This run uses the ASAP7 PDK with modified .lib files. The gates' delay, capacitance and power values were changed, so the results differ from those of the original ASAP7. The other PDK files (.lef, .gds, wire RC) are unchanged.

## config.mk

```make
export PLATFORM = asap7
export DESIGN_NAME = uart_tx_mmio
export DESIGN_NICKNAME = d
export VERILOG_FILES = /design/src/rtl/uart_tx_mmio.sv
export SDC_FILE = /design/constraint.sdc
export NUM_CORES = 1
export LEC_CHECK = 0
export BUFFER_PORTS_ARGS = -buffer_cell BUFx2_ASAP7_75t_R
export CAP_MARGIN = 30
export CELL_PAD_IN_SITES_DETAIL_PLACEMENT = 0
export CELL_PAD_IN_SITES_GLOBAL_PLACEMENT = 2
export CORE_UTILIZATION = 35
export CORNER = TC
export CTS_BUF_LIST = BUFx8_ASAP7_75t_R
export CTS_CLUSTER_DIAMETER = 25
export DETAILED_ROUTE_END_ITERATION = 7
export PLACE_DENSITY_LB_ADDON = 0.1
export REMOVE_ABC_BUFFERS = 1
export SLEW_MARGIN = 20
export SYNTH_ARGS = -nofsm -noshare
export SYNTH_HDL_FRONTEND = slang
export SYNTH_SLANG_ARGS = --single-unit
export TC_NLDM_LIB_FILES = /design/modified/asap7sc7p5t_AO_RVT_TT_nldm_211120.lib /design/modified/asap7sc7p5t_INVBUF_RVT_TT_nldm_220122.lib /design/modified/asap7sc7p5t_OA_RVT_TT_nldm_211120.lib /design/modified/asap7sc7p5t_SIMPLE_RVT_TT_nldm_211120.lib /design/modified/asap7sc7p5t_SEQ_RVT_TT_nldm_220123.lib
```

## constraint.sdc

```tcl
# times in ps, capacitances in fF
create_clock -name clock -period 270 [get_ports clock]
set_clock_uncertainty 10 [all_clocks]
set_input_delay 27 -clock clock [delete_from_list [all_inputs] [get_ports clock]]
set_output_delay 27 -clock clock [all_outputs]
set_load 0.5 [all_outputs]
```

## src/rtl/uart_tx_mmio.sv

```systemverilog
// Memory-mapped 8N1 UART transmitter with a TX FIFO and a programmable baud divisor.
// Optional interrupt output and IE register are built when UART_TX_MMIO_IRQ_EN is defined.
module uart_tx_mmio #(
  parameter logic [31:0] BASE_ADDR  = 32'h1000_0000,
  parameter int unsigned FIFO_DEPTH = 4,
  parameter logic [15:0] DIV_RESET  = 16'd868
) (
  input  logic        clock,
  input  logic        reset,
  input  logic        load,
  input  logic        store,
  input  logic [31:0] address,
  input  logic [31:0] store_data,
  output logic [31:0] load_data,
  output logic        tx
`ifdef UART_TX_MMIO_IRQ_EN
  ,
  output logic        irq
`endif
);

  localparam int unsigned AW = (FIFO_DEPTH > 1) ? $clog2(FIFO_DEPTH) : 1;
  localparam int unsigned CW = AW + 1;

  typedef enum logic [1:0] {
    IDLE,
    START,
    DATA,
    STOP
  } state_t;

  state_t        state, next_state;

  logic          sel;
  logic [1:0]    reg_idx;
  logic          wr_txdata, wr_status, wr_div;

  logic [7:0]    mem [FIFO_DEPTH];
  logic [AW-1:0] wr_ptr, rd_ptr;
  logic [CW-1:0] count;
  logic          fifo_full, fifo_empty;
  logic          push_ok, pop;

  logic          overflow;
  logic [15:0]   div_reg;
  logic [15:0]   div_load;
  logic [15:0]   baud_cnt;
  logic          bit_done;
  logic [7:0]    shift;
  logic [2:0]    bit_idx;
  logic          busy;
  logic [31:0]   count_ext;
  logic [3:0]    cnt_sat;
  logic          unused_bits;

  assign sel       = (address[31:4] == BASE_ADDR[31:4]);
  assign reg_idx   = address[3:2];
  assign wr_txdata = store & sel & (reg_idx == 2'd0);
  assign wr_status = store & sel & (reg_idx == 2'd1);
  assign wr_div    = store & sel & (reg_idx == 2'd2);

  assign fifo_full  = (count == CW'(FIFO_DEPTH));
  assign fifo_empty = (count == '0);
  // A pop in the same cycle frees the slot, so a push to a full FIFO still lands.
  assign push_ok    = wr_txdata & (~fifo_full | pop);

  assign div_load = (div_reg == 16'd0) ? 16'd0 : (div_reg - 16'd1);
  assign bit_done = (baud_cnt == 16'd0);
  assign busy     = (state != IDLE);

  assign count_ext = 32'(count);
  assign cnt_sat   = (count_ext > 32'd15) ? 4'hF : count_ext[3:0];

  assign unused_bits = ^{address[1:0], store_data[31:16]};

  // FIFO storage carries no reset; validity is tracked by count.
  always_ff @(posedge clock) begin
    if (push_ok) begin
      mem[wr_ptr] <= store_data[7:0];
    end
  end

  always_ff @(posedge clock or negedge reset) begin
    if (!reset) begin
      wr_ptr <= '0;
      rd_ptr <= '0;
      count  <= '0;
    end else begin
      if (push_ok) begin
        wr_ptr <= wr_ptr + AW'(1);
      end
      if (pop) begin
        rd_ptr <= rd_ptr + AW'(1);
      end
      case ({push_ok, pop})
        2'b10:   count <= count + CW'(1);
        2'b01:   count <= count - CW'(1);
        default: count <= count;
      endcase
    end
  end

  always_ff @(posedge clock or negedge reset) begin
    if (!reset) begin
      overflow <= 1'b0;
      div_reg  <= DIV_RESET;
    end else begin
      if (wr_txdata && fifo_full && !pop) begin
        overflow <= 1'b1;
      end else if (wr_status && store_data[3]) begin
        overflow <= 1'b0;
      end
      if (wr_div) begin
        div_reg <= store_data[15:0];
      end
    end
  end

  always_ff @(posedge clock or negedge reset) begin
    if (!reset) begin
      state <= IDLE;
    end else begin
      state <= next_state;
    end
  end

  always_comb begin
    next_state = state;
    pop        = 1'b0;
    tx         = 1'b1;
    case (state)
      IDLE: begin
        if (!fifo_empty) begin
          pop        = 1'b1;
          next_state = START;
        end
      end
      START: begin
        tx = 1'b0;
        if (bit_done) begin
          next_state = DATA;
        end
      end
      DATA: begin
        tx = shift[0];
        if (bit_done && (bit_idx == 3'd7)) begin
          next_state = STOP;
        end
      end
      STOP: begin
        if (bit_done) begin
          if (!fifo_empty) begin
            pop        = 1'b1;
            next_state = START;
          end else begin
            next_state = IDLE;
          end
        end
      end
      default: next_state = IDLE;
    endcase
  end

  // The counter reloads from the live divisor at every bit boundary, so a
  // divisor write mid-frame first affects the following bit.
  always_ff @(posedge clock or negedge reset) begin
    if (!reset) begin
      shift    <= '0;
      bit_idx  <= '0;
      baud_cnt <= '0;
    end else if (pop) begin
      shift    <= mem[rd_ptr];
      bit_idx  <= '0;
      baud_cnt <= div_load;
    end else if (state != IDLE) begin
      if (bit_done) begin
        baud_cnt <= div_load;
        if (state == DATA) begin
          shift   <= shift >> 1;
          bit_idx <= bit_idx + 3'd1;
        end
      end else begin
        baud_cnt <= baud_cnt - 16'd1;
      end
    end
  end

`ifdef UART_TX_MMIO_IRQ_EN
  logic ie;
  logic wr_ie;

  assign wr_ie = store & sel & (reg_idx == 2'd3);

  always_ff @(posedge clock or negedge reset) begin
    if (!reset) begin
      ie  <= 1'b0;
      irq <= 1'b0;
    end else begin
      if (wr_ie) begin
        ie <= store_data[0];
      end
      irq <= ie & fifo_empty & (state == IDLE);
    end
  end
`endif

  always_comb begin
    load_data = '0;
    if (load && sel) begin
      case (reg_idx)
        2'd1:    load_data = {24'h0, cnt_sat, overflow, fifo_empty, fifo_full, busy};
        2'd2:    load_data = {16'h0, div_reg};
`ifdef UART_TX_MMIO_IRQ_EN
        2'd3:    load_data = {31'h0, ie};
`endif
        default: load_data = '0;
      endcase
    end
  end

endmodule

```

## asap7_excerpts/config.mk

```make
# From asap7/config.mk (excerpt)
# The design's config.mk overrides what is set with ?=.
export DONT_USE_CELLS          = *x1p*_ASAP7* *xp*_ASAP7*
export DONT_USE_CELLS          += SDF* ICG*
export IO_PLACER_H             ?= M4
export IO_PLACER_V             ?= M5
export PLACE_DENSITY ?= 0.60
export MIN_ROUTING_LAYER       ?= M2
export MIN_CLK_ROUTING_LAYER   ?= M4
export MAX_ROUTING_LAYER       ?= M7
```

## asap7_excerpts/tech.lef

```lef
# From asap7/lef/asap7_tech_1x_201209.lef (excerpt)
LAYER M1
  TYPE ROUTING ;
  DIRECTION VERTICAL ;
  PITCH 0.036 ;
  WIDTH 0.018 ;
END M1
LAYER M2
  TYPE ROUTING ;
  DIRECTION HORIZONTAL ;
  WIDTH 0.018 ;
  PITCH 0.045 0.036 ;
END M2
LAYER M3
  TYPE ROUTING ;
  DIRECTION VERTICAL ;
  PITCH 0.036 ;
  WIDTH 0.018 ;
END M3
LAYER M4
  TYPE ROUTING ;
  DIRECTION HORIZONTAL ;
  PITCH 0.048 ;
  WIDTH 0.024 ;
END M4
LAYER M5
  TYPE ROUTING ;
  DIRECTION VERTICAL ;
  PITCH 0.048 ;
  WIDTH 0.024 ;
END M5
LAYER M6
  TYPE ROUTING ;
  DIRECTION HORIZONTAL ;
  PITCH 0.064 ;
  WIDTH 0.032 ;
END M6
LAYER M7
  TYPE ROUTING ;
  DIRECTION VERTICAL ;
  PITCH 0.064 ;
  WIDTH 0.032 ;
  TYPE ROUTING ;
  DIRECTION VERTICAL ;
END M7
# From asap7/lef/asap7sc7p5t_28_R_1x_220121a.lef (excerpt)
SITE asap7sc7p5t
  CLASS CORE ;
  SIZE 0.054 BY 0.270 ;
END asap7sc7p5t
```

## asap7_excerpts/setRC.tcl

```tcl
# From asap7/setRC.tcl (excerpt)
# Resistance in kohm and capacitance in fF, per um of wire. Final timing uses extracted values instead.
set_layer_rc -layer M2 -resistance 4.62311E-02 -capacitance 1.84542E-01
set_layer_rc -layer M3 -resistance 3.63251E-02 -capacitance 1.53955E-01
set_layer_rc -layer M4 -resistance 2.03083E-02 -capacitance 1.89434E-01
set_layer_rc -layer M5 -resistance 1.93005E-02 -capacitance 1.71593E-01
set_layer_rc -layer M6 -resistance 1.18619E-02 -capacitance 1.76146E-01
set_layer_rc -layer M7 -resistance 1.25311E-02 -capacitance 1.47030E-01
set_wire_rc -signal -resistance 3.23151E-02 -capacitance 1.73323E-01
set_wire_rc -clock -resistance 5.13971E-02 -capacitance 1.44549E-01
```

## asap7_excerpts/modified/cells.lib

```liberty
/* modified .lib: these are not the original PDK's values */
/* Excerpt of the modified library that the flow read. It holds, for a selection of cell families,
   the type with the most instances after synthesis of the first run. It also covers part of the
   worst setup path after layout of the first run. Delay tables are given for some arcs of that
   path, cut to the rows and columns near its slews and loads. Of an arc's conditions, only those
   that set its delay on the path are kept. Further tables are examples, with their first few index
   points only. Units and nominal conditions, the same in each file, are given once. Other cells,
   attributes and tables are omitted. */
/* /design/modified/asap7sc7p5t_AO_RVT_TT_nldm_211120.lib (modified) */
library (asap7sc7p5t_AO_RVT_TT_nldm_211120) {
  delay_model : table_lookup;
  capacitive_load_unit (1,ff);
  leakage_power_unit : "1pW";
  time_unit : "1ps";
  voltage_unit : "1V";
  input_threshold_pct_fall : 50;
  input_threshold_pct_rise : 50;
  nom_voltage : 0.7;
  output_threshold_pct_fall : 50;
  output_threshold_pct_rise : 50;
  slew_lower_threshold_pct_fall : 10;
  slew_lower_threshold_pct_rise : 10;
  slew_upper_threshold_pct_fall : 90;
  slew_upper_threshold_pct_rise : 90;
  lu_table_template (delay_template_7x7_x1) {
    variable_1 : input_net_transition;
    variable_2 : total_output_net_capacitance;
  }
  cell (AO211x2_ASAP7_75t_R) {
    area : 0.23328;
    pin (Y) {
      direction : output;
      function : "(A1 * A2) + (B) + (C)";
      max_capacitance : 92.16;
      timing () {
        related_pin : "B";
        timing_sense : positive_unate;
        timing_type : combinational;
        when : "(A1 * !A2 * !C)";
        cell_rise (delay_template_7x7_x1) {
          index_1 ("5, 10, 20, 40");
          index_2 ("1.44, 2.88");
          values ( \
            "22.3753, 25.9673", \
            "24.0306, 27.614", \
            "27.3663, 30.9439", \
            "33.6475, 37.2235" \
          );
        }
      }
    }
    pin (A1) {
      direction : input;
      capacitance : 0.958931;
      rise_capacitance : 0.943109;
      fall_capacitance : 0.958931;
    }
    pin (A2) {
      direction : input;
      capacitance : 0.903533;
      rise_capacitance : 0.895481;
      fall_capacitance : 0.903533;
    }
    pin (B) {
      direction : input;
      capacitance : 0.869342;
      rise_capacitance : 0.854822;
      fall_capacitance : 0.869342;
    }
    pin (C) {
      direction : input;
      capacitance : 0.911461;
      rise_capacitance : 0.911461;
      fall_capacitance : 0.909529;
    }
  }
  cell (AO21x1_ASAP7_75t_R) {
    area : 0.08748;
    leakage_power () {
      value : 52.1732;
    }
    pin (Y) {
      direction : output;
      function : "(A1 * A2) + (B)";
      max_capacitance : 46.08;
    }
    pin (A1) {
      direction : input;
      capacitance : 0.589387;
      rise_capacitance : 0.589387;
      fall_capacitance : 0.580328;
    }
    pin (A2) {
      direction : input;
      capacitance : 0.604221;
      rise_capacitance : 0.604221;
      fall_capacitance : 0.603787;
    }
    pin (B) {
      direction : input;
      capacitance : 0.604981;
      rise_capacitance : 0.598381;
      fall_capacitance : 0.604981;
    }
  }
}
/* /design/modified/asap7sc7p5t_INVBUF_RVT_TT_nldm_220122.lib (modified) */
library (asap7sc7p5t_INVBUF_RVT_TT_nldm_211120) {
  lu_table_template (delay_template_7x7_x1) {
    variable_1 : input_net_transition;
    variable_2 : total_output_net_capacitance;
  }
  cell (BUFx2_ASAP7_75t_R) {
    area : 0.0729;
    leakage_power () {
      value : 95.4982;
    }
    pin (Y) {
      direction : output;
      function : "A";
      max_capacitance : 92.16;
      timing () {
        related_pin : "A";
        timing_sense : positive_unate;
        timing_type : combinational;
        cell_rise (delay_template_7x7_x1) {
          index_1 ("5, 10, 20");
          index_2 ("1.44, 2.88, 5.76");
          values ( \
            "9.94068, 11.8869, 15.3941", \
            "10.9842, 12.8895, 16.4609", \
            "12.8805, 14.7987, 18.2904" \
          );
        }
      }
    }
    pin (A) {
      direction : input;
      capacitance : 0.683877;
      rise_capacitance : 0.683877;
      fall_capacitance : 0.683814;
    }
  }
  cell (INVx1_ASAP7_75t_R) {
    area : 0.04374;
    leakage_power () {
      value : 28.1373;
    }
    pin (Y) {
      direction : output;
      function : "!A";
      max_capacitance : 46.08;
      timing () {
        related_pin : "A";
        timing_sense : negative_unate;
        timing_type : combinational;
        cell_rise (delay_template_7x7_x1) {
          index_1 ("5, 10");
          index_2 ("0.72, 1.44, 2.88");
          values ( \
            "4.62779, 6.59364, 10.4356", \
            "5.82857, 7.78265, 11.5996" \
          );
        }
      }
    }
    pin (A) {
      direction : input;
      capacitance : 0.68812;
      rise_capacitance : 0.68812;
      fall_capacitance : 0.687808;
    }
  }
}
/* /design/modified/asap7sc7p5t_OA_RVT_TT_nldm_211120.lib (modified) */
library (asap7sc7p5t_OA_RVT_TT_nldm_211120) {
  lu_table_template (delay_template_7x7_x1) {
    variable_1 : input_net_transition;
    variable_2 : total_output_net_capacitance;
  }
  power_lut_template (power_template_7x7_x1) {
    variable_1 : input_transition_time;
    variable_2 : total_output_net_capacitance;
  }
  cell (OA21x2_ASAP7_75t_R) {
    area : 0.10206;
    leakage_power () {
      value : 87.1328;
    }
    pin (Y) {
      direction : output;
      function : "(A1 * B) + (A2 * B)";
      max_capacitance : 92.16;
      timing () {
        related_pin : "A2";
        timing_sense : positive_unate;
        timing_type : combinational;
        cell_rise (delay_template_7x7_x1) {
          index_1 ("20, 40");
          index_2 ("1.44, 2.88");
          values ( \
            "22.3225, 25.6221", \
            "27.1075, 30.4523" \
          );
        }
      }
      internal_power () {
        related_pin : "B";
        when : "(!A1 * A2)";
        rise_power (power_template_7x7_x1) {
          index_1 ("5, 10, 20");
          index_2 ("1.44, 2.88");
          values ( \
            "0.308938, 0.323867", \
            "0.302351, 0.316831", \
            "0.294908, 0.301612" \
          );
        }
      }
    }
    pin (A1) {
      direction : input;
      capacitance : 0.715542;
      rise_capacitance : 0.705817;
      fall_capacitance : 0.715542;
    }
    pin (A2) {
      direction : input;
      capacitance : 0.754509;
      rise_capacitance : 0.753262;
      fall_capacitance : 0.754509;
    }
    pin (B) {
      direction : input;
      capacitance : 0.738724;
      rise_capacitance : 0.738724;
      fall_capacitance : 0.728993;
    }
  }
}
/* /design/modified/asap7sc7p5t_SIMPLE_RVT_TT_nldm_211120.lib (modified) */
library (asap7sc7p5t_SIMPLE_RVT_TT_nldm_211120) {
  lu_table_template (delay_template_7x7_x1) {
    variable_1 : input_net_transition;
    variable_2 : total_output_net_capacitance;
  }
  power_lut_template (power_template_7x7_x1) {
    variable_1 : input_transition_time;
    variable_2 : total_output_net_capacitance;
  }
  cell (AND3x1_ASAP7_75t_R) {
    area : 0.08748;
    leakage_power () {
      value : 73.5548;
    }
    pin (Y) {
      direction : output;
      function : "(A * B * C)";
      max_capacitance : 46.08;
    }
    pin (A) {
      direction : input;
      capacitance : 0.772579;
      rise_capacitance : 0.771724;
      fall_capacitance : 0.772579;
    }
    pin (B) {
      direction : input;
      capacitance : 0.72445;
      rise_capacitance : 0.72445;
      fall_capacitance : 0.708842;
    }
    pin (C) {
      direction : input;
      capacitance : 0.7235;
      rise_capacitance : 0.7235;
      fall_capacitance : 0.706453;
    }
  }
  cell (AND4x2_ASAP7_75t_R) {
    area : 0.11664;
    pin (Y) {
      direction : output;
      function : "(A * B * C * D)";
      max_capacitance : 92.16;
      timing () {
        related_pin : "B";
        timing_sense : positive_unate;
        timing_type : combinational;
        cell_rise (delay_template_7x7_x1) {
          index_1 ("10, 20, 40");
          index_2 ("1.44, 2.88, 5.76");
          values ( \
            "32.1741, 36.4744, 43.4804", \
            "34.1799, 38.4934, 45.4767", \
            "38.5277, 42.8301, 49.7537" \
          );
        }
      }
    }
    pin (A) {
      direction : input;
      capacitance : 0.778274;
      rise_capacitance : 0.777006;
      fall_capacitance : 0.778274;
    }
    pin (B) {
      direction : input;
      capacitance : 0.722013;
      rise_capacitance : 0.722013;
      fall_capacitance : 0.707691;
    }
    pin (C) {
      direction : input;
      capacitance : 0.718775;
      rise_capacitance : 0.718775;
      fall_capacitance : 0.702729;
    }
    pin (D) {
      direction : input;
      capacitance : 0.741219;
      rise_capacitance : 0.741219;
      fall_capacitance : 0.724598;
    }
  }
  cell (AND5x2_ASAP7_75t_R) {
    area : 0.2916;
    pin (Y) {
      direction : output;
      function : "(A * B * C * D * E)";
      max_capacitance : 368.64;
      timing () {
        related_pin : "B";
        timing_sense : positive_unate;
        timing_type : combinational;
        cell_rise (delay_template_7x7_x1) {
          index_1 ("20, 40, 80");
          index_2 ("5.76, 11.52, 23.04");
          values ( \
            "44.139, 56.0832, 77.7085", \
            "48.2858, 60.2804, 81.9143", \
            "54.8312, 66.9883, 88.8085" \
          );
        }
      }
    }
    pin (A) {
      direction : input;
      capacitance : 1.30661;
      rise_capacitance : 1.29894;
      fall_capacitance : 1.30661;
    }
    pin (B) {
      direction : input;
      capacitance : 1.24315;
      rise_capacitance : 1.24315;
      fall_capacitance : 1.19843;
    }
    pin (C) {
      direction : input;
      capacitance : 1.28094;
      rise_capacitance : 1.28094;
      fall_capacitance : 1.23536;
    }
    pin (D) {
      direction : input;
      capacitance : 1.24138;
      rise_capacitance : 1.24138;
      fall_capacitance : 1.18775;
    }
    pin (E) {
      direction : input;
      capacitance : 1.22476;
      rise_capacitance : 1.22476;
      fall_capacitance : 1.17323;
    }
  }
  cell (MAJx2_ASAP7_75t_R) {
    area : 0.13122;
    leakage_power () {
      value : 147.481;
    }
    pin (Y) {
      direction : output;
      function : "(A * B) + (A * C) + (B * C)";
      max_capacitance : 92.16;
      timing () {
        related_pin : "A";
        timing_sense : positive_unate;
        timing_type : combinational;
        cell_rise (delay_template_7x7_x1) {
          index_1 ("5, 10");
          index_2 ("1.44, 2.88");
          values ( \
            "13.52, 15.9191", \
            "14.4404, 16.8347" \
          );
        }
      }
    }
    pin (A) {
      direction : input;
      capacitance : 0.615547;
      rise_capacitance : 0.615172;
      fall_capacitance : 0.615547;
    }
    pin (B) {
      direction : input;
      capacitance : 1.16154;
      rise_capacitance : 1.15233;
      fall_capacitance : 1.16154;
    }
    pin (C) {
      direction : input;
      capacitance : 0.98778;
      rise_capacitance : 0.98778;
      fall_capacitance : 0.986923;
    }
  }
  cell (NAND2x1_ASAP7_75t_R) {
    area : 0.08748;
    leakage_power () {
      value : 40.1436;
    }
    pin (Y) {
      direction : output;
      function : "(!A) + (!B)";
      max_capacitance : 46.08;
      timing () {
        related_pin : "A";
        timing_sense : negative_unate;
        timing_type : combinational;
        cell_rise (delay_template_7x7_x1) {
          index_1 ("5, 10, 20");
          index_2 ("0.72, 1.44, 2.88");
          values ( \
            "8.82053, 11.3401, 16.2544", \
            "10.2786, 12.8809, 17.7788", \
            "13.3881, 15.9413, 20.8999" \
          );
        }
      }
    }
    pin (A) {
      direction : input;
      capacitance : 1.03969;
      rise_capacitance : 1.03969;
      fall_capacitance : 1.00167;
    }
    pin (B) {
      direction : input;
      capacitance : 1.03985;
      rise_capacitance : 1.03829;
      fall_capacitance : 1.03985;
    }
  }
  cell (NOR2x1_ASAP7_75t_R) {
    area : 0.08748;
    leakage_power () {
      value : 38.5695;
    }
    pin (Y) {
      direction : output;
      function : "(!A * !B)";
      max_capacitance : 46.08;
      timing () {
        related_pin : "A";
        timing_sense : negative_unate;
        timing_type : combinational;
        cell_rise (delay_template_7x7_x1) {
          index_1 ("5, 10, 20");
          index_2 ("0.72, 1.44, 2.88");
          values ( \
            "5.22283, 6.80169, 9.91205", \
            "6.06898, 7.66029, 10.7868", \
            "7.41241, 9.18313, 12.3264" \
          );
        }
      }
    }
    pin (A) {
      direction : input;
      capacitance : 0.971319;
      rise_capacitance : 0.934831;
      fall_capacitance : 0.971319;
    }
    pin (B) {
      direction : input;
      capacitance : 0.986665;
      rise_capacitance : 0.986665;
      fall_capacitance : 0.984269;
    }
  }
  cell (OR4x1_ASAP7_75t_R) {
    area : 0.10206;
    leakage_power () {
      value : 60.4023;
    }
    pin (Y) {
      direction : output;
      function : "(A) + (B) + (C) + (D)";
      max_capacitance : 46.08;
      timing () {
        related_pin : "A";
        timing_sense : positive_unate;
        timing_type : combinational;
        cell_rise (delay_template_7x7_x1) {
          index_1 ("5, 10");
          index_2 ("0.72, 1.44");
          values ( \
            "8.23286, 10.1029", \
            "9.26675, 11.128" \
          );
        }
      }
      internal_power () {
        related_pin : "D";
        rise_power (power_template_7x7_x1) {
          index_1 ("5, 10");
          index_2 ("0.72, 1.44");
          values ( \
            "0.163532, 0.17026", \
            "0.158305, 0.164712" \
          );
        }
      }
    }
    pin (A) {
      direction : input;
      capacitance : 0.828683;
      rise_capacitance : 0.828683;
      fall_capacitance : 0.823572;
    }
    pin (B) {
      direction : input;
      capacitance : 0.767078;
      rise_capacitance : 0.752093;
      fall_capacitance : 0.767078;
    }
    pin (C) {
      direction : input;
      capacitance : 0.76141;
      rise_capacitance : 0.74647;
      fall_capacitance : 0.76141;
    }
    pin (D) {
      direction : input;
      capacitance : 0.788452;
      rise_capacitance : 0.771161;
      fall_capacitance : 0.788452;
    }
  }
  cell (TIEHIx1_ASAP7_75t_R) {
    area : 0.04374;
    leakage_power () {
      value : 0.499795;
    }
    pin (H) {
      direction : output;
      function : "1";
    }
  }
  cell (XOR2x2_ASAP7_75t_R) {
    area : 0.16038;
    leakage_power () {
      value : 138.791;
    }
    pin (Y) {
      direction : output;
      function : "(A * !B) + (!A * B)";
      max_capacitance : 92.16;
      timing () {
        related_pin : "A";
        timing_sense : positive_unate;
        timing_type : combinational;
        when : "!B";
        cell_rise (delay_template_7x7_x1) {
          index_1 ("5, 10");
          index_2 ("1.44, 2.88");
          values ( \
            "21.7255, 25.41", \
            "22.8632, 26.5452" \
          );
        }
      }
    }
    pin (A) {
      direction : input;
      capacitance : 1.07738;
      rise_capacitance : 0.981802;
      fall_capacitance : 1.07738;
    }
    pin (B) {
      direction : input;
      capacitance : 1.13728;
      rise_capacitance : 1.13728;
      fall_capacitance : 1.12827;
    }
  }
}
/* /design/modified/asap7sc7p5t_SEQ_RVT_TT_nldm_220123.lib (modified) */
library (asap7sc7p5t_SEQ_RVT_TT_nldm_220123) {
  lu_table_template (delay_template_7x7) {
    variable_1 : input_net_transition;
    variable_2 : total_output_net_capacitance;
  }
  power_lut_template (passive_power_template_7x1) {
    variable_1 : input_transition_time;
  }
  cell (DFFASRHQNx1_ASAP7_75t_R) {
    area : 0.37908;
    leakage_power () {
      value : 216.416;
    }
    pin (QN) {
      direction : output;
      function : "IQN";
      max_capacitance : 46.08;
      timing () {
        related_pin : "CLK";
        timing_sense : non_unate;
        timing_type : rising_edge;
        cell_rise (delay_template_7x7) {
          index_1 ("10, 20, 40");
          index_2 ("0.72, 1.44, 2.88");
          values ( \
            "50.3602, 55.2858, 63.3939", \
            "53.5478, 58.4899, 66.5892", \
            "58.8479, 63.7749, 71.8846" \
          );
        }
      }
    }
    pin (CLK) {
      direction : input;
      capacitance : 0.564737;
      rise_capacitance : 0.564737;
      fall_capacitance : 0.562537;
      internal_power () {
        when : "(!D * !RESETN * !SETN * !QN)";
        rise_power (passive_power_template_7x1) {
          index_1 ("5, 10, 20");
          values ( \
            "0.341778, 0.338058, 0.331812" \
          );
        }
      }
    }
    pin (D) {
      direction : input;
      capacitance : 0.685248;
      rise_capacitance : 0.685248;
      fall_capacitance : 0.681681;
    }
    pin (RESETN) {
      direction : input;
      capacitance : 0.902544;
      rise_capacitance : 0.902544;
      fall_capacitance : 0.899535;
    }
    pin (SETN) {
      direction : input;
      capacitance : 1.31693;
      rise_capacitance : 1.31423;
      fall_capacitance : 1.31693;
    }
    ff (IQN,IQNN) {
      clear : "!SETN";
      clocked_on : "CLK";
      next_state : "!D";
      preset : "!RESETN";
    }
  }
}
```

The following results are with the modified .lib, not the original.
Cells and area after synthesis of the first run, for the excerpt's cell types
{"cell_type": "OA21x2", "count": 75, "total_area_um2": 7.654}
{"cell_type": "INVx1", "count": 64, "total_area_um2": 2.799}
{"cell_type": "DFFASRHQNx1", "count": 53, "total_area_um2": 20.091}
{"cell_type": "NAND2x1", "count": 50, "total_area_um2": 4.374}
{"cell_type": "OR4x1", "count": 44, "total_area_um2": 4.491}
{"cell_type": "BUFx2", "count": 41, "total_area_um2": 2.989}
{"cell_type": "NOR2x1", "count": 35, "total_area_um2": 3.062}
{"cell_type": "AO21x1", "count": 24, "total_area_um2": 2.100}
{"cell_type": "XOR2x2", "count": 18, "total_area_um2": 2.887}
{"cell_type": "AND3x1", "count": 15, "total_area_um2": 1.312}
{"cell_type": "AND4x2", "count": 12, "total_area_um2": 1.400}
{"cell_type": "AND5x2", "count": 2, "total_area_um2": 0.583}
{"cell_type": "AO211x2", "count": 1, "total_area_um2": 0.233}
{"cell_type": "MAJx2", "count": 1, "total_area_um2": 0.131}
{"cell_type": "TIEHIx1", "count": 1, "total_area_um2": 0.044}
{"cell_type": "other types (29)", "count": 162, "total_area_um2": 25.092}
{"cell_type": "all cells", "count": 598, "total_area_um2": 79.242}

Slew, load and delay along the final worst setup path of the first run
Loads are pin plus wire capacitance. Wire resistance can move a delay away from a plain table lookup.
{"block": "layout_launch", "kind": "register to register", "launch_clock_arrival_ps": 33.2}
{"cell_type": "DFFASRHQNx1", "arc": "CLK->QN", "edges": "rise->rise", "input_wire_delay_ps": 0.0, "input_transition_ps": 12.2, "fanout": 2, "load_fF": 1.87, "cell_delay_ps": 58.3, "out_arrival_ps": 91.5}
{"cell_type": "AND4x2", "arc": "B->Y", "edges": "rise->rise", "input_wire_delay_ps": 0.2, "input_transition_ps": 29.1, "fanout": 3, "load_fF": 4.27, "cell_delay_ps": 43.3, "out_arrival_ps": 135.0}
{"cell_type": "AND5x2", "arc": "B->Y", "edges": "rise->rise", "input_wire_delay_ps": 1.3, "input_transition_ps": 28.5, "fanout": 4, "load_fF": 4.71, "cell_delay_ps": 43.3, "out_arrival_ps": 179.5}
{"cell_type": "OA21x2", "arc": "A2->Y", "edges": "rise->rise", "input_wire_delay_ps": 1.2, "input_transition_ps": 28.9, "fanout": 2, "load_fF": 2.61, "cell_delay_ps": 27.0, "out_arrival_ps": 207.8}
{"cell_type": "AO211x2", "arc": "B->Y", "edges": "rise->rise", "input_wire_delay_ps": 0.2, "input_transition_ps": 16.3, "fanout": 1, "load_fF": 1.33, "cell_delay_ps": 25.8, "out_arrival_ps": 233.8}
{"cell_type": "AND5x2", "arc": "C->Y", "edges": "rise->rise", "input_wire_delay_ps": 0.1, "input_transition_ps": 12.4, "fanout": 1, "load_fF": 0.75, "cell_delay_ps": 34.7, "out_arrival_ps": 268.6}
{"block": "layout_capture", "arrival_time_ps": 268.6, "required_time_ps": 275.5, "slack_ps": 6.9}

The following results are with the modified .lib, not the original.
==> results.txt, run 1 <==
----------------------------------------------------
[Setup path]
  Critical path, cell by cell ... AND4x2, AND5x2, OA21x2, AO211x2, AND5x2
  Worst path required time ... 276 ps
  Delay contributed by the slowest stage of the critical path ... 58 ps
  Arrival @ worst endpoint ... around 270 ps
  Startpoint-to-endpoint class of the critical path ... reg2reg
  Critical Path Source ... baud_cnt[1]
  Kind of cell adding the most delay to the critical path ... simple AND/OR/NAND/NOR gates
  CP Launch Type ... flop
  Number of buffers and inverters on the critical path ... 0
  Critical path's most frequent cell ... AND5x2_ASAP7_75t_R
  Source of the worst register-to-register timing path ... baud_cnt[1]
  Maximum fanout encountered on the critical timing path ... 4
  Slowest stage cell on the critical path ... DFFASRHQNx1_ASAP7_75t_R
  Element type at the critical path end ... flop

[Logic synthesis]
  Cell variety after synth ... between 40 and 50
  Share of synthesized area occupied by flip-flops and latches ... ~37%
  Most instantiated flip-flop cell in the synthesis netlist ... DFFASRHQNx1_ASAP7_75t_R
  Share of flip-flops with an asynchronous set or reset ... between 60% and 70%
  Register bit total from synthesis ... 85
  Mapped cell area ... approximately 79 sq um
  Count of synthesis-stage warnings from yosys ... 1
  Mapped Cells ... roughly 600
  Synthesized area per cell ... 0.1325 sq um

[GRT]
  Largest net degree at the start of global routing ... 38
  Total routing usage reported by global routing ... between 7 and 8%
  Via count of the first global-routing pass ... about 5,700
  Wire length of the first global-routing pass ... 2873 um
  Total congestion overflow after global routing ... 0

[Timing]
  Final min period ... between 200 and 300 ps
  Tcrit/Tclk final ... between 90 and 100%
  Worst slew margin ... around three quarters
  Number of pins exceeding their max-slew limit in the final report ... 0
  Total Neg Setup Slack ... 0 ps
  RSZ-0062 raised after global routing ... no
  Slew @ Worst Pin ... 85.04 ps
  Final number of setup-violating endpoints ... 0
  Final worst slack ... slightly below 7 ps
  Timing-limited maximum frequency ... 3800 MHz
  Count of final hold-check violations ... 0
  Worst hold slack across all endpoints ... between 5 and 6 ps

[Drt]
  Number of violations reported at the end of detailed-routing iteration 0 ... roughly 180
  First-pass iteration count of the detailed router ... 3
  Antenna viol nets, final ... 0
  Mean routed wirelength per cell ... roughly 2.1 um
  Average via count per standard cell ... about 7
  Total wire length after detailed routing ... ~1800 um
  Number of remaining DRC errors ... 0
  Via total after detailed routing ... just over 6,000

[Clock network]
  Maximum number of buffers from clock root to sink ... 2
  Clk root buf ... BUFx8_ASAP7_75t_R
  Clock tree sinks ... 85
  CTS tree ... done
  Htree depth ... 3
  Clock-pin slew on the worst setup and hold paths ... 13 ps
  Cells resized by post-CTS repair ... 0
  Total clock buffers created by CTS ... 9
  Clock latency reported for the late side of the worst-skew pair ... about 34 ps

[Worst hold path]
  Classification of the worst-slack hold path ... in2async

[Layout]
  Storage cell area ... between 20 and 30 sq um
  Antenna cell count ... 0
  Top library cells by usage in the layout, fill and taps aside ... 78 x BUFx2_ASAP7_75t_R, 75 x OA21x2_ASAP7_75t_R, 64 x INVx1_ASAP7_75t_R
  Util after Layout ... between 40% and 50%
  Area of all placed cells without fillers ... 95.78 sq um
  Synth-to-Final Area Change ... 20.87%
  Combined area of the multi-input logic cells ... 42.81 sq um
  Flip-flop count of the largest register, all copies and words added ... 32
  Final-stage net count ... 834
  Fraction of final layout cells sized beyond drive strength 1 ... between 40 and 50%
  Fill cells ... approximately 1,200
  Cell Count, Final, Fillers Out ... 881
  Most common cell after layout, fill and taps aside ... BUFx2_ASAP7_75t_R

[Run status]
  Result of the run ... finished clean

[Floorplan]
  Standard-cell rows ... 55
  IO Pins ... between 100 and 150
  Core ar. ... 222.9 sq um
  Area of the die ... about 290 sq um
  Chip height ... 17.05 um
  Initial Utilization ... about 36%
  Width of the chip ... around 17 um

[Placed design]
  Quantity of I/O buffers inserted on ports ... 66
  Total placed instance area ... between 90 and 100 sq um
  Sum of net half-perimeters after detailed placement ... ~1400 um
  GP Congestion ... 0.5740
  Setup slack after placement ... roughly 5.8 ps
  Placed Instances ... about 850

[Power and ir drop]
  Power per cell area ... 37,430 nW/um^2
  PnR Total Power ... 3.584 mW
  Leakage Power ... 60.64 nW
  Max rail drop VDD ... between 20 and 25 mV

[Job]
  Number of max-capacitance violations reported ... 0

----------------------------------------------------
## synthesized netlist by cell type, types with 6 or more instances
cell type / instances / area (sq um)
XOR2x2_ASAP7_75t_R: 18 / 2.887
OA21x2_ASAP7_75t_R: 75 / 7.655
NOR2x1_ASAP7_75t_R: 35 / 3.062
INVx1_ASAP7_75t_R: 64 / 2.799
XNOR2x2_ASAP7_75t_R: 10 / 1.604
AND4x2_ASAP7_75t_R: 12 / 1.400
AND5x1_ASAP7_75t_R: 6 / 0.6998
NAND2x1_ASAP7_75t_R: 50 / 4.374
OR3x1_ASAP7_75t_R: 20 / 1.750
DFFHQNx1_ASAP7_75t_R: 32 / 9.331
BUFx2_ASAP7_75t_R: 41 / 2.989
AO22x2_ASAP7_75t_R: 7 / 1.021
OA22x2_ASAP7_75t_R: 8 / 1.166
OA211x2_ASAP7_75t_R: 9 / 1.050
AOI22x1_ASAP7_75t_R: 12 / 1.750
DFFASRHQNx1_ASAP7_75t_R: 53 / 20.09
AND4x1_ASAP7_75t_R: 9 / 0.9185
AO21x1_ASAP7_75t_R: 24 / 2.100
OR2x2_ASAP7_75t_R: 8 / 0.6998
OR4x1_ASAP7_75t_R: 44 / 4.491
AND3x1_ASAP7_75t_R: 15 / 1.312
## worst paths after layout
path	endpoint	slack (ps)	cells past startpoint
worst max-delay path	count[2]	7	5
worst min-delay path	div_reg[9]	5	4
worst max register to register	count[2]	7	5
worst min register to register	mem[0][0]	50	2
max in group asynchronous	wr_ptr[1]	187	5
min in group clock	div_reg[7]	6	2
## cell type report
class	instances	share of cell area (%)
clock buffer	9	1.644
multi-input combinational	397	44.69
clock inverter	7	1.431
sequential	85	30.72
timing repair buffer	140	12.09
tie	69	3.151
tap	110	3.349
inverter	64	2.923
## tightest hold or removal path: cells and delay by family
kind                   cells  cell delay (ps)
buffers and inverters      4               42
## logic make-up (layout without fill, tap and decap cells)
logic type / count (synthesis) / after routing / synth area share (%)
buf+inv: 114 / 220 / 8.740
other cells: 2 / 69 / 0.1104
fa+ha+maj: 1 / 1 / 0.1656
simple gates: 216 / 216 / 26.68
compound gates: 152 / 152 / 21.51
xor+xnor: 28 / 28 / 5.667
flops: 85 / 85 / 37.13
## routing by layer
layer  wire, um  GRT usage [%]  part of all wire, %
M6            0              0                    0
M3          799          13.90                   44
M7            0              0                    0
M4          165          3.082                  9.0
M5           43          2.072                  2.4
M2          814          19.77                   45
## power by group
| part | leakage (nW) | switching (mW) | internal [mW] |
|---|---|---|---|
| Sequential | 11.7 | 0.0277 | 0.477 |
| Combinational | 46.9 | 1.13 | 1.54 |
| Clock | 2.05 | 0.186 | 0.225 |
| Total | 60.6 | 1.34 | 2.24 |
## repair_timing
action                     CTS  global route
setup buffers                0             1
hold buffers                12             0
setup endpoints to repair    0             1
hold endpoints to repair    24             0
(Power assumes the default switching activity.)
==> inputs of run 2 (changes only) <==
ABC_AREA = 1   (was default)
CORE_UTILIZATION = 34   (was 35)
The following results are with the modified .lib, not the original.
==> results.txt, run 2 <==
----------------------------------------------------
[Run status]
  Result of the run ... finished clean

[Logic synthesis]
  Yosys top cell by area ... NOR2x1_ASAP7_75t_R
  Synthesized area per cell ... ~0.12 sq um
  Post-synthesis xor/xnor area fraction ... under 10%
  Most instantiated flip-flop cell in the synthesis netlist ... DFFASRHQNx1_ASAP7_75t_R
  Share of synthesized area occupied by flip-flops and latches ... 33.17%
  Cell variety after synth ... 29
  Top cells by area in the synthesized netlist ... NOR2x1_ASAP7_75t_R 26%, DFFASRHQNx1_ASAP7_75t_R 23%, DFFHQNx1_ASAP7_75t_R 11%
  Mapped cell area ... roughly 89 sq um
  Most used standard cell by instance count after synthesis ... NOR2x1_ASAP7_75t_R
  Post-synthesis compound-gate area fraction ... 11.43%
  Main combinational cell family by area after synthesis ... simple AND/OR/NAND/NOR gates
  Area fraction in and, or, nand and nor cells after synthesis ... 40.41%
  Adder and majority gate portion of the synthesized area ... 0%
  Most frequent cells after synthesis ... 268 x NOR2x1_ASAP7_75t_R, 89 x INVx1_ASAP7_75t_R, 53 x DFFASRHQNx1_ASAP7_75t_R
  Mapped Cells ... 745
  Synth top area share ... between 20% and 30%
  Count of synthesis-stage warnings from yosys ... 1
  Share of flip-flops with an asynchronous set or reset ... between 60 and 70%
  Register bit total from synthesis ... 85

[Setup path]
  Critical path's most frequent cell ... NOR2x2_ASAP7_75t_R
  Startpoint-to-endpoint class of the critical path ... reg2reg
  Element type at the critical path end ... flop
  Arrival @ worst endpoint ... about 270 ps
  Worst path required time ... between 200 and 300 ps
  CP Launch Type ... flop
  Critical path, cell by cell ... NAND2x2, NOR2x2, NAND2x2, NOR2x2, NOR2x2, NOR2x2, NOR2x2, INVx2, OA21x2, INVx1, NOR2x1, NOR2x2
  Number of cell instances on the worst register-to-register path ... 12
  Delay contributed by the slowest stage of the critical path ... approximately 74 ps
  Slowest stage cell on the critical path ... DFFASRHQNx1_ASAP7_75t_R
  Maximum fanout encountered on the critical timing path ... 14
  Worst reg2reg setup slack ... roughly 12 ps

[Placed design]
  GP Congestion ... 0.5430
  Sum of net half-perimeters after detailed placement ... between 1000 and 1500 um
  Placed Instances ... 982
  Quantity of I/O buffers inserted on ports ... 66

[Clock network]
  CTS tree ... done
  Clk root buf ... BUFx8_ASAP7_75t_R
  Htree depth ... 3
  Total clock buffers created by CTS ... 9
  Clock latency reported for the late side of the worst-skew pair ... around 34 ps
  Cells resized by post-CTS repair ... 0
  Clock tree sinks ... between 80 and 90
  Maximum number of buffers from clock root to sink ... 2
  Clock-pin slew on the worst setup and hold paths ... approximately 13 ps

[Timing]
  Slew @ Worst Pin ... 137.6 ps
  Number of pins exceeding their max-slew limit in the final report ... 0
  Tcrit/Tclk final ... 95.68%
  Final min period ... around 260 ps
  Count of final hold-check violations ... 0
  Worst hold slack across all endpoints ... about 2.1 ps
  RSZ-0062 raised after global routing ... no
  Final number of setup-violating endpoints ... 0
  Timing-limited maximum frequency ... 3871 MHz
  Worst slew margin ... between 50 and 60%

[Layout]
  Fraction of final layout cells sized beyond drive strength 1 ... 33.15%
  Final-stage net count ... about 960
  Util after Layout ... 40.38%
  Cell Count, Final, Fillers Out ... just over 1,000
  Most common cell after layout, fill and taps aside ... NOR2x1_ASAP7_75t_R
  Flip-flop count of the largest register, all copies and words added ... 32
  Top library cells by usage in the layout, fill and taps aside ... 268 x NOR2x1_ASAP7_75t_R, 89 x INVx1_ASAP7_75t_R, 82 x BUFx2_ASAP7_75t_R
  Antenna cell count ... 0
  Synth-to-Final Area Change ... 16.70%

[Power and ir drop]
  Switch Pwr ... 227.4 uW
  Fraction of power consumed by sequential logic ... between 40% and 50%
  Clock power share ... a little under half
  Switching fraction of total power ... between 20% and 30%
  Logic gate share of total power ... under 10%
  Power per cell area ... roughly 8700 nW/um^2
  Leakage Power ... between 50 and 60 nW
  Internal portion of total power ... 673.8 uW
  Max rail drop VDD ... 3.366 mV

[Drt]
  Antenna viol nets, final ... 0
  Via total after detailed routing ... roughly 5,800
  Number of violations reported at the end of detailed-routing iteration 0 ... 85
  Number of remaining DRC errors ... 0
  Mean routed wirelength per cell ... 1.729 um
  Average via count per standard cell ... around 5.7
  Total wire length after detailed routing ... 1753 um
  First-pass iteration count of the detailed router ... 4

[GRT]
  Total congestion overflow after global routing ... 0
  Via count of the first global-routing pass ... 5,607
  Largest net degree at the start of global routing ... 33
  Total routing usage reported by global routing ... between 6 and 7%
  Wire length of the first global-routing pass ... approximately 2800 um

[Worst hold path]
  Classification of the worst-slack hold path ... in2reg
  Number of cells on the worst hold path ... 2

[Floorplan]
  Standard-cell rows ... 59
  Core ar. ... 256.3 sq um
  Width of the chip ... approximately 18 um
  IO Pins ... roughly 100
  Initial Utilization ... 34.60%
  Area of the die ... 329.4 sq um
  Chip height ... 18.15 um

[Job]
  Number of max-capacitance violations reported ... 0

----------------------------------------------------
[run 2: final cells by class]
type                       count  area, sq um
sequential                    85        29.42
timing repair buffer         100        7.611
multi-input combinational    487        49.50
fill                        1375        152.8
tie                           69        3.018
clock buffer                   9        1.575
clock inverter                 7        1.852
tap                          118        3.441
inverter                     139        7.086
[run 2: worst max-delay path: cells and delay by family (launching register included)]
kind            cells  cell delay (ps)
buf+inv             2               25
compound gates      1               28
flops               1               74
simple gates        9              101
[run 2: cell families (layout without fill, tap and decap cells)]
kind of cell / count (synthesis) / in the layout
AOI/OAI and AO/OA: 91 / 91
xor gates and xnor gates: 22 / 22
buffers and inverters: 171 / 255
DFF: 85 / 85
other: 2 / 69
and+or+nand+nor: 374 / 374
[run 2: metal layers]
| metal | GRT usage, % | wire length, um | vias up |
|---|---|---|---|
| M1 | - | - | 2421 |
| M2 | 16.56 | 784 | 3132 |
| M3 | 12.64 | 806 | 204 |
| M4 | 1.884 | 109 | 48 |
| M5 | 1.886 | 52 | 0 |
| M6 | 0 | 0 | 0 |
| M7 | 0 | 0 | - |
[run 2: power by group through the flow]
stage                     Clock [mW]  Combinational (mW)  Sequential [mW]
after floorplan                    0              0.0205            0.427
after CTS                      0.434              0.0583            0.417
after detailed placement           0              0.0522            0.427
final                          0.426              0.0584            0.417
after global placement             0              0.0520            0.427
after global routing           0.447              0.0616            0.416
[run 2: path summary, 6_finish.rpt]
check	endpoint	start
setup / recovery	baud_cnt[11]	baud_cnt[4]
hold / removal	div_reg[0]	store_data[0]
setup reg to reg	baud_cnt[11]	baud_cnt[4]
hold reg to reg	mem[2][5]	mem[2][5]
max in group asynchronous	div_reg[9]	reset
min in group asynchronous	shift[0]	reset
[run 2: what timing repair did]
action / CTS / global route
setup buffers: 0 / 0
hold endpoints to repair: 26 / 1
endpoints found under the setup margin: 0 / 0
hold buffers: 15 / 1
[run 2: per-stage QoR]
stage	setup TNS (ps)	cell area (sq um)	power, mW	setup WS [ps]
3_5_place_dp	0	98.91	0.4788	12.45
5_1_grt	0	103.5	0.9243	1.090
4_1_cts	0	103.4	0.9096	10.22
6_report	0	103.5	0.9012	11.65
3_3_place_gp	0	98.91	0.4786	13.64
2_1_floorplan	-9.099	89.03	0.4471	-1.341
==> inputs of run 3 (changes only) <==
RECOVER_POWER = 25   (was default)
The following results are with the modified .lib, not the original.
==> results.txt, run 3 (synthesis results as in run 2) <==
----------------------------------------------------
[Run status]
  Result of the run ... finished clean

[Power and ir drop]
  PnR Total Power ... 901.0 uW
  Max rail drop VDD ... approximately 3.4 mV
  Leakage Power ... between 50 and 60 nW
  Power per cell area ... roughly 8700 nW/um^2

[Timing]
  Final worst slack ... between 10 and 15 ps
  Timing-limited maximum frequency ... about 3900 MHz
  Worst hold slack across all endpoints ... 2.127 ps
  Final number of setup-violating endpoints ... 0
  Count of final hold-check violations ... 0
  Slew @ Worst Pin ... 137.3 ps
  Total Neg Setup Slack ... 0 ps
  Worst slew margin ... 57.11%
  RSZ-0062 raised after global routing ... no
  Number of pins exceeding their max-slew limit in the final report ... 0
  Tcrit/Tclk final ... a little over nine tenths
  Final min period ... approximately 260 ps

[Floorplan]
  Standard-cell rows ... 59
  Core ar. ... approximately 260 sq um
  Chip height ... 18.15 um
  Width of the chip ... roughly 18 um
  Area of the die ... between 300 and 400 sq um
  Initial Utilization ... approximately a third
  IO Pins ... between 100 and 150

[GRT]
  Total routing usage reported by global routing ... about 6.7%
  Largest net degree at the start of global routing ... 33
  Via count of the first global-routing pass ... approximately 5,600
  Total congestion overflow after global routing ... 0
  Grt peak-use layer ... M2
  M4 Resource Use GR ... ~1.9%
  M3 capacity usage during global routing ... between 10% and 20%
  Wire length of the first global-routing pass ... ~2800 um
  M2 track utilization from global routing ... around 17%

[Setup path]
  Critical path's most frequent cell ... NOR2x2_ASAP7_75t_R
  Worst reg2reg endpoint ... baud_cnt[11]
  Element type at the critical path end ... flop
  Delay contributed by the slowest stage of the critical path ... ~74 ps
  Slowest stage cell on the critical path ... DFFASRHQNx1_ASAP7_75t_R
  Worst reg2reg setup slack ... roughly 12 ps
  CP Depth ... 12
  Number of buffers and inverters on the critical path ... 2
  Worst path required time ... ~280 ps
  Arrival @ worst endpoint ... around 270 ps
  Number of cell instances on the worst register-to-register path ... 12
  CP Launch Type ... flop
  Maximum fanout encountered on the critical timing path ... 14
  Critical path, cell by cell ... NAND2x2, NOR2x2, NAND2x2, NOR2x2, NOR2x2, NOR2x2, NOR2x2, INVx2, OA21x2, INVx1, NOR2x1, NOR2x2
  Source of the worst register-to-register timing path ... baud_cnt[4]
  Kind of cell adding the most delay to the critical path ... simple AND/OR/NAND/NOR gates
  Startpoint-to-endpoint class of the critical path ... reg2reg

[Drt]
  Antenna viol nets, final ... 0
  Mean routed wirelength per cell ... ~1.7 um
  Number of remaining DRC errors ... 0
  Total wire length after detailed routing ... 1753 um
  Via total after detailed routing ... 5,805
  Number of violations reported at the end of detailed-routing iteration 0 ... 85
  First-pass iteration count of the detailed router ... 4
  Average via count per standard cell ... 5.725

[Layout]
  Antenna cell count ... 0
  Fill cells ... 1,373
  Util after Layout ... 40.37%
  Most common cell after layout, fill and taps aside ... NOR2x1_ASAP7_75t_R
  Final-stage net count ... around 960
  Fraction of final layout cells sized beyond drive strength 1 ... around a third
  Flip-flop count of the largest register, all copies and words added ... 32
  Storage cell area ... approximately 30 sq um
  Combined area of the multi-input logic cells ... a little under 50 sq um
  Top library cells by usage in the layout, fill and taps aside ... 268 x NOR2x1_ASAP7_75t_R, 89 x INVx1_ASAP7_75t_R, 83 x BUFx2_ASAP7_75t_R
  Synth-to-Final Area Change ... 16.69%

[Clock network]
  CTS tree ... done
  Hold Buf Count CTS ... 15
  Htree depth ... 3
  Cells resized by post-CTS repair ... 0
  Clk root buf ... BUFx8_ASAP7_75t_R
  Clock-pin slew on the worst setup and hold paths ... 13 ps
  Maximum number of buffers from clock root to sink ... 2
  Total clock buffers created by CTS ... 9
  Post-CTS setup buffer count ... 0
  Clock latency reported for the late side of the worst-skew pair ... between 30 and 40 ps
  Clock tree sinks ... 85

[Worst hold path]
  Hold endpoint ... div_reg[0]
  Worst Min Path Start ... store_data[0]
  Classification of the worst-slack hold path ... in2reg
  Number of cells on the worst hold path ... 2

[Placed design]
  Setup slack after placement ... 12.45 ps
  GP Congestion ... approximately 0.54
  Sum of net half-perimeters after detailed placement ... 1323 um
  Quantity of I/O buffers inserted on ports ... between 60 and 70

[Job]
  Number of max-capacitance violations reported ... 0

----------------------------------------------------
[run 3: cell types whose count changed in the layout (fill, tap and decap cells not counted)]
cell               before  now
BUFx2_ASAP7_75t_R      82   83
BUFx3_ASAP7_75t_R      17   16
[run 3: cell type report]
| type | count | area share (%) |
|---|---|---|
| tie | 69 | 2.916 |
| clock inverter | 7 | 1.789 |
| inverter | 139 | 6.847 |
| sequential | 85 | 28.43 |
| timing repair buffer | 100 | 7.340 |
| tap | 118 | 3.325 |
| clock buffer | 9 | 1.522 |
| multi-input combinational | 487 | 47.83 |
[run 3: layer usage]
| layer | vias to the layer above | wire length [um] | share of wire [%] |
|---|---|---|---|
| M1 | 2421 | - | - |
| M7 | - | 0 | 0 |
| M4 | 48 | 109 | 6.2 |
| M2 | 3132 | 784 | 45 |
| M6 | 0 | 0 | 0 |
| M5 | 0 | 52 | 3.0 |
| M3 | 204 | 806 | 46 |
[run 3: how the worst max path moves through the flow]
| stage | startpoint | to | slack [ps] |
|---|---|---|---|
| floorplan | rd_ptr[0] | shift[7] | -1 |
| global placement | baud_cnt[4] | baud_cnt[11] | 14 |
| detailed placement | baud_cnt[4] | baud_cnt[11] | 12 |
| CTS | baud_cnt[4] | baud_cnt[11] | 10 |
| global route | baud_cnt[4] | baud_cnt[11] | 1 |
| finish | baud_cnt[4] | baud_cnt[11] | 12 |
[run 3: power breakdown]
part	switching [mW]	internal, mW	leakage, nW
Sequential	0.0000375	0.417	12.8
Combinational	0.0302	0.0280	39.8
Clock	0.197	0.229	2.14
Total	0.227	0.674	54.7
[run 3: per-stage QoR]
stage          instances  instance area (sq um)
6_report            1014                  103.5
5_1_grt             1014                  103.5
4_1_cts             1013                  103.4
3_5_place_dp         982                  98.91
3_3_place_gp         982                  98.91
2_1_floorplan        780                  89.03
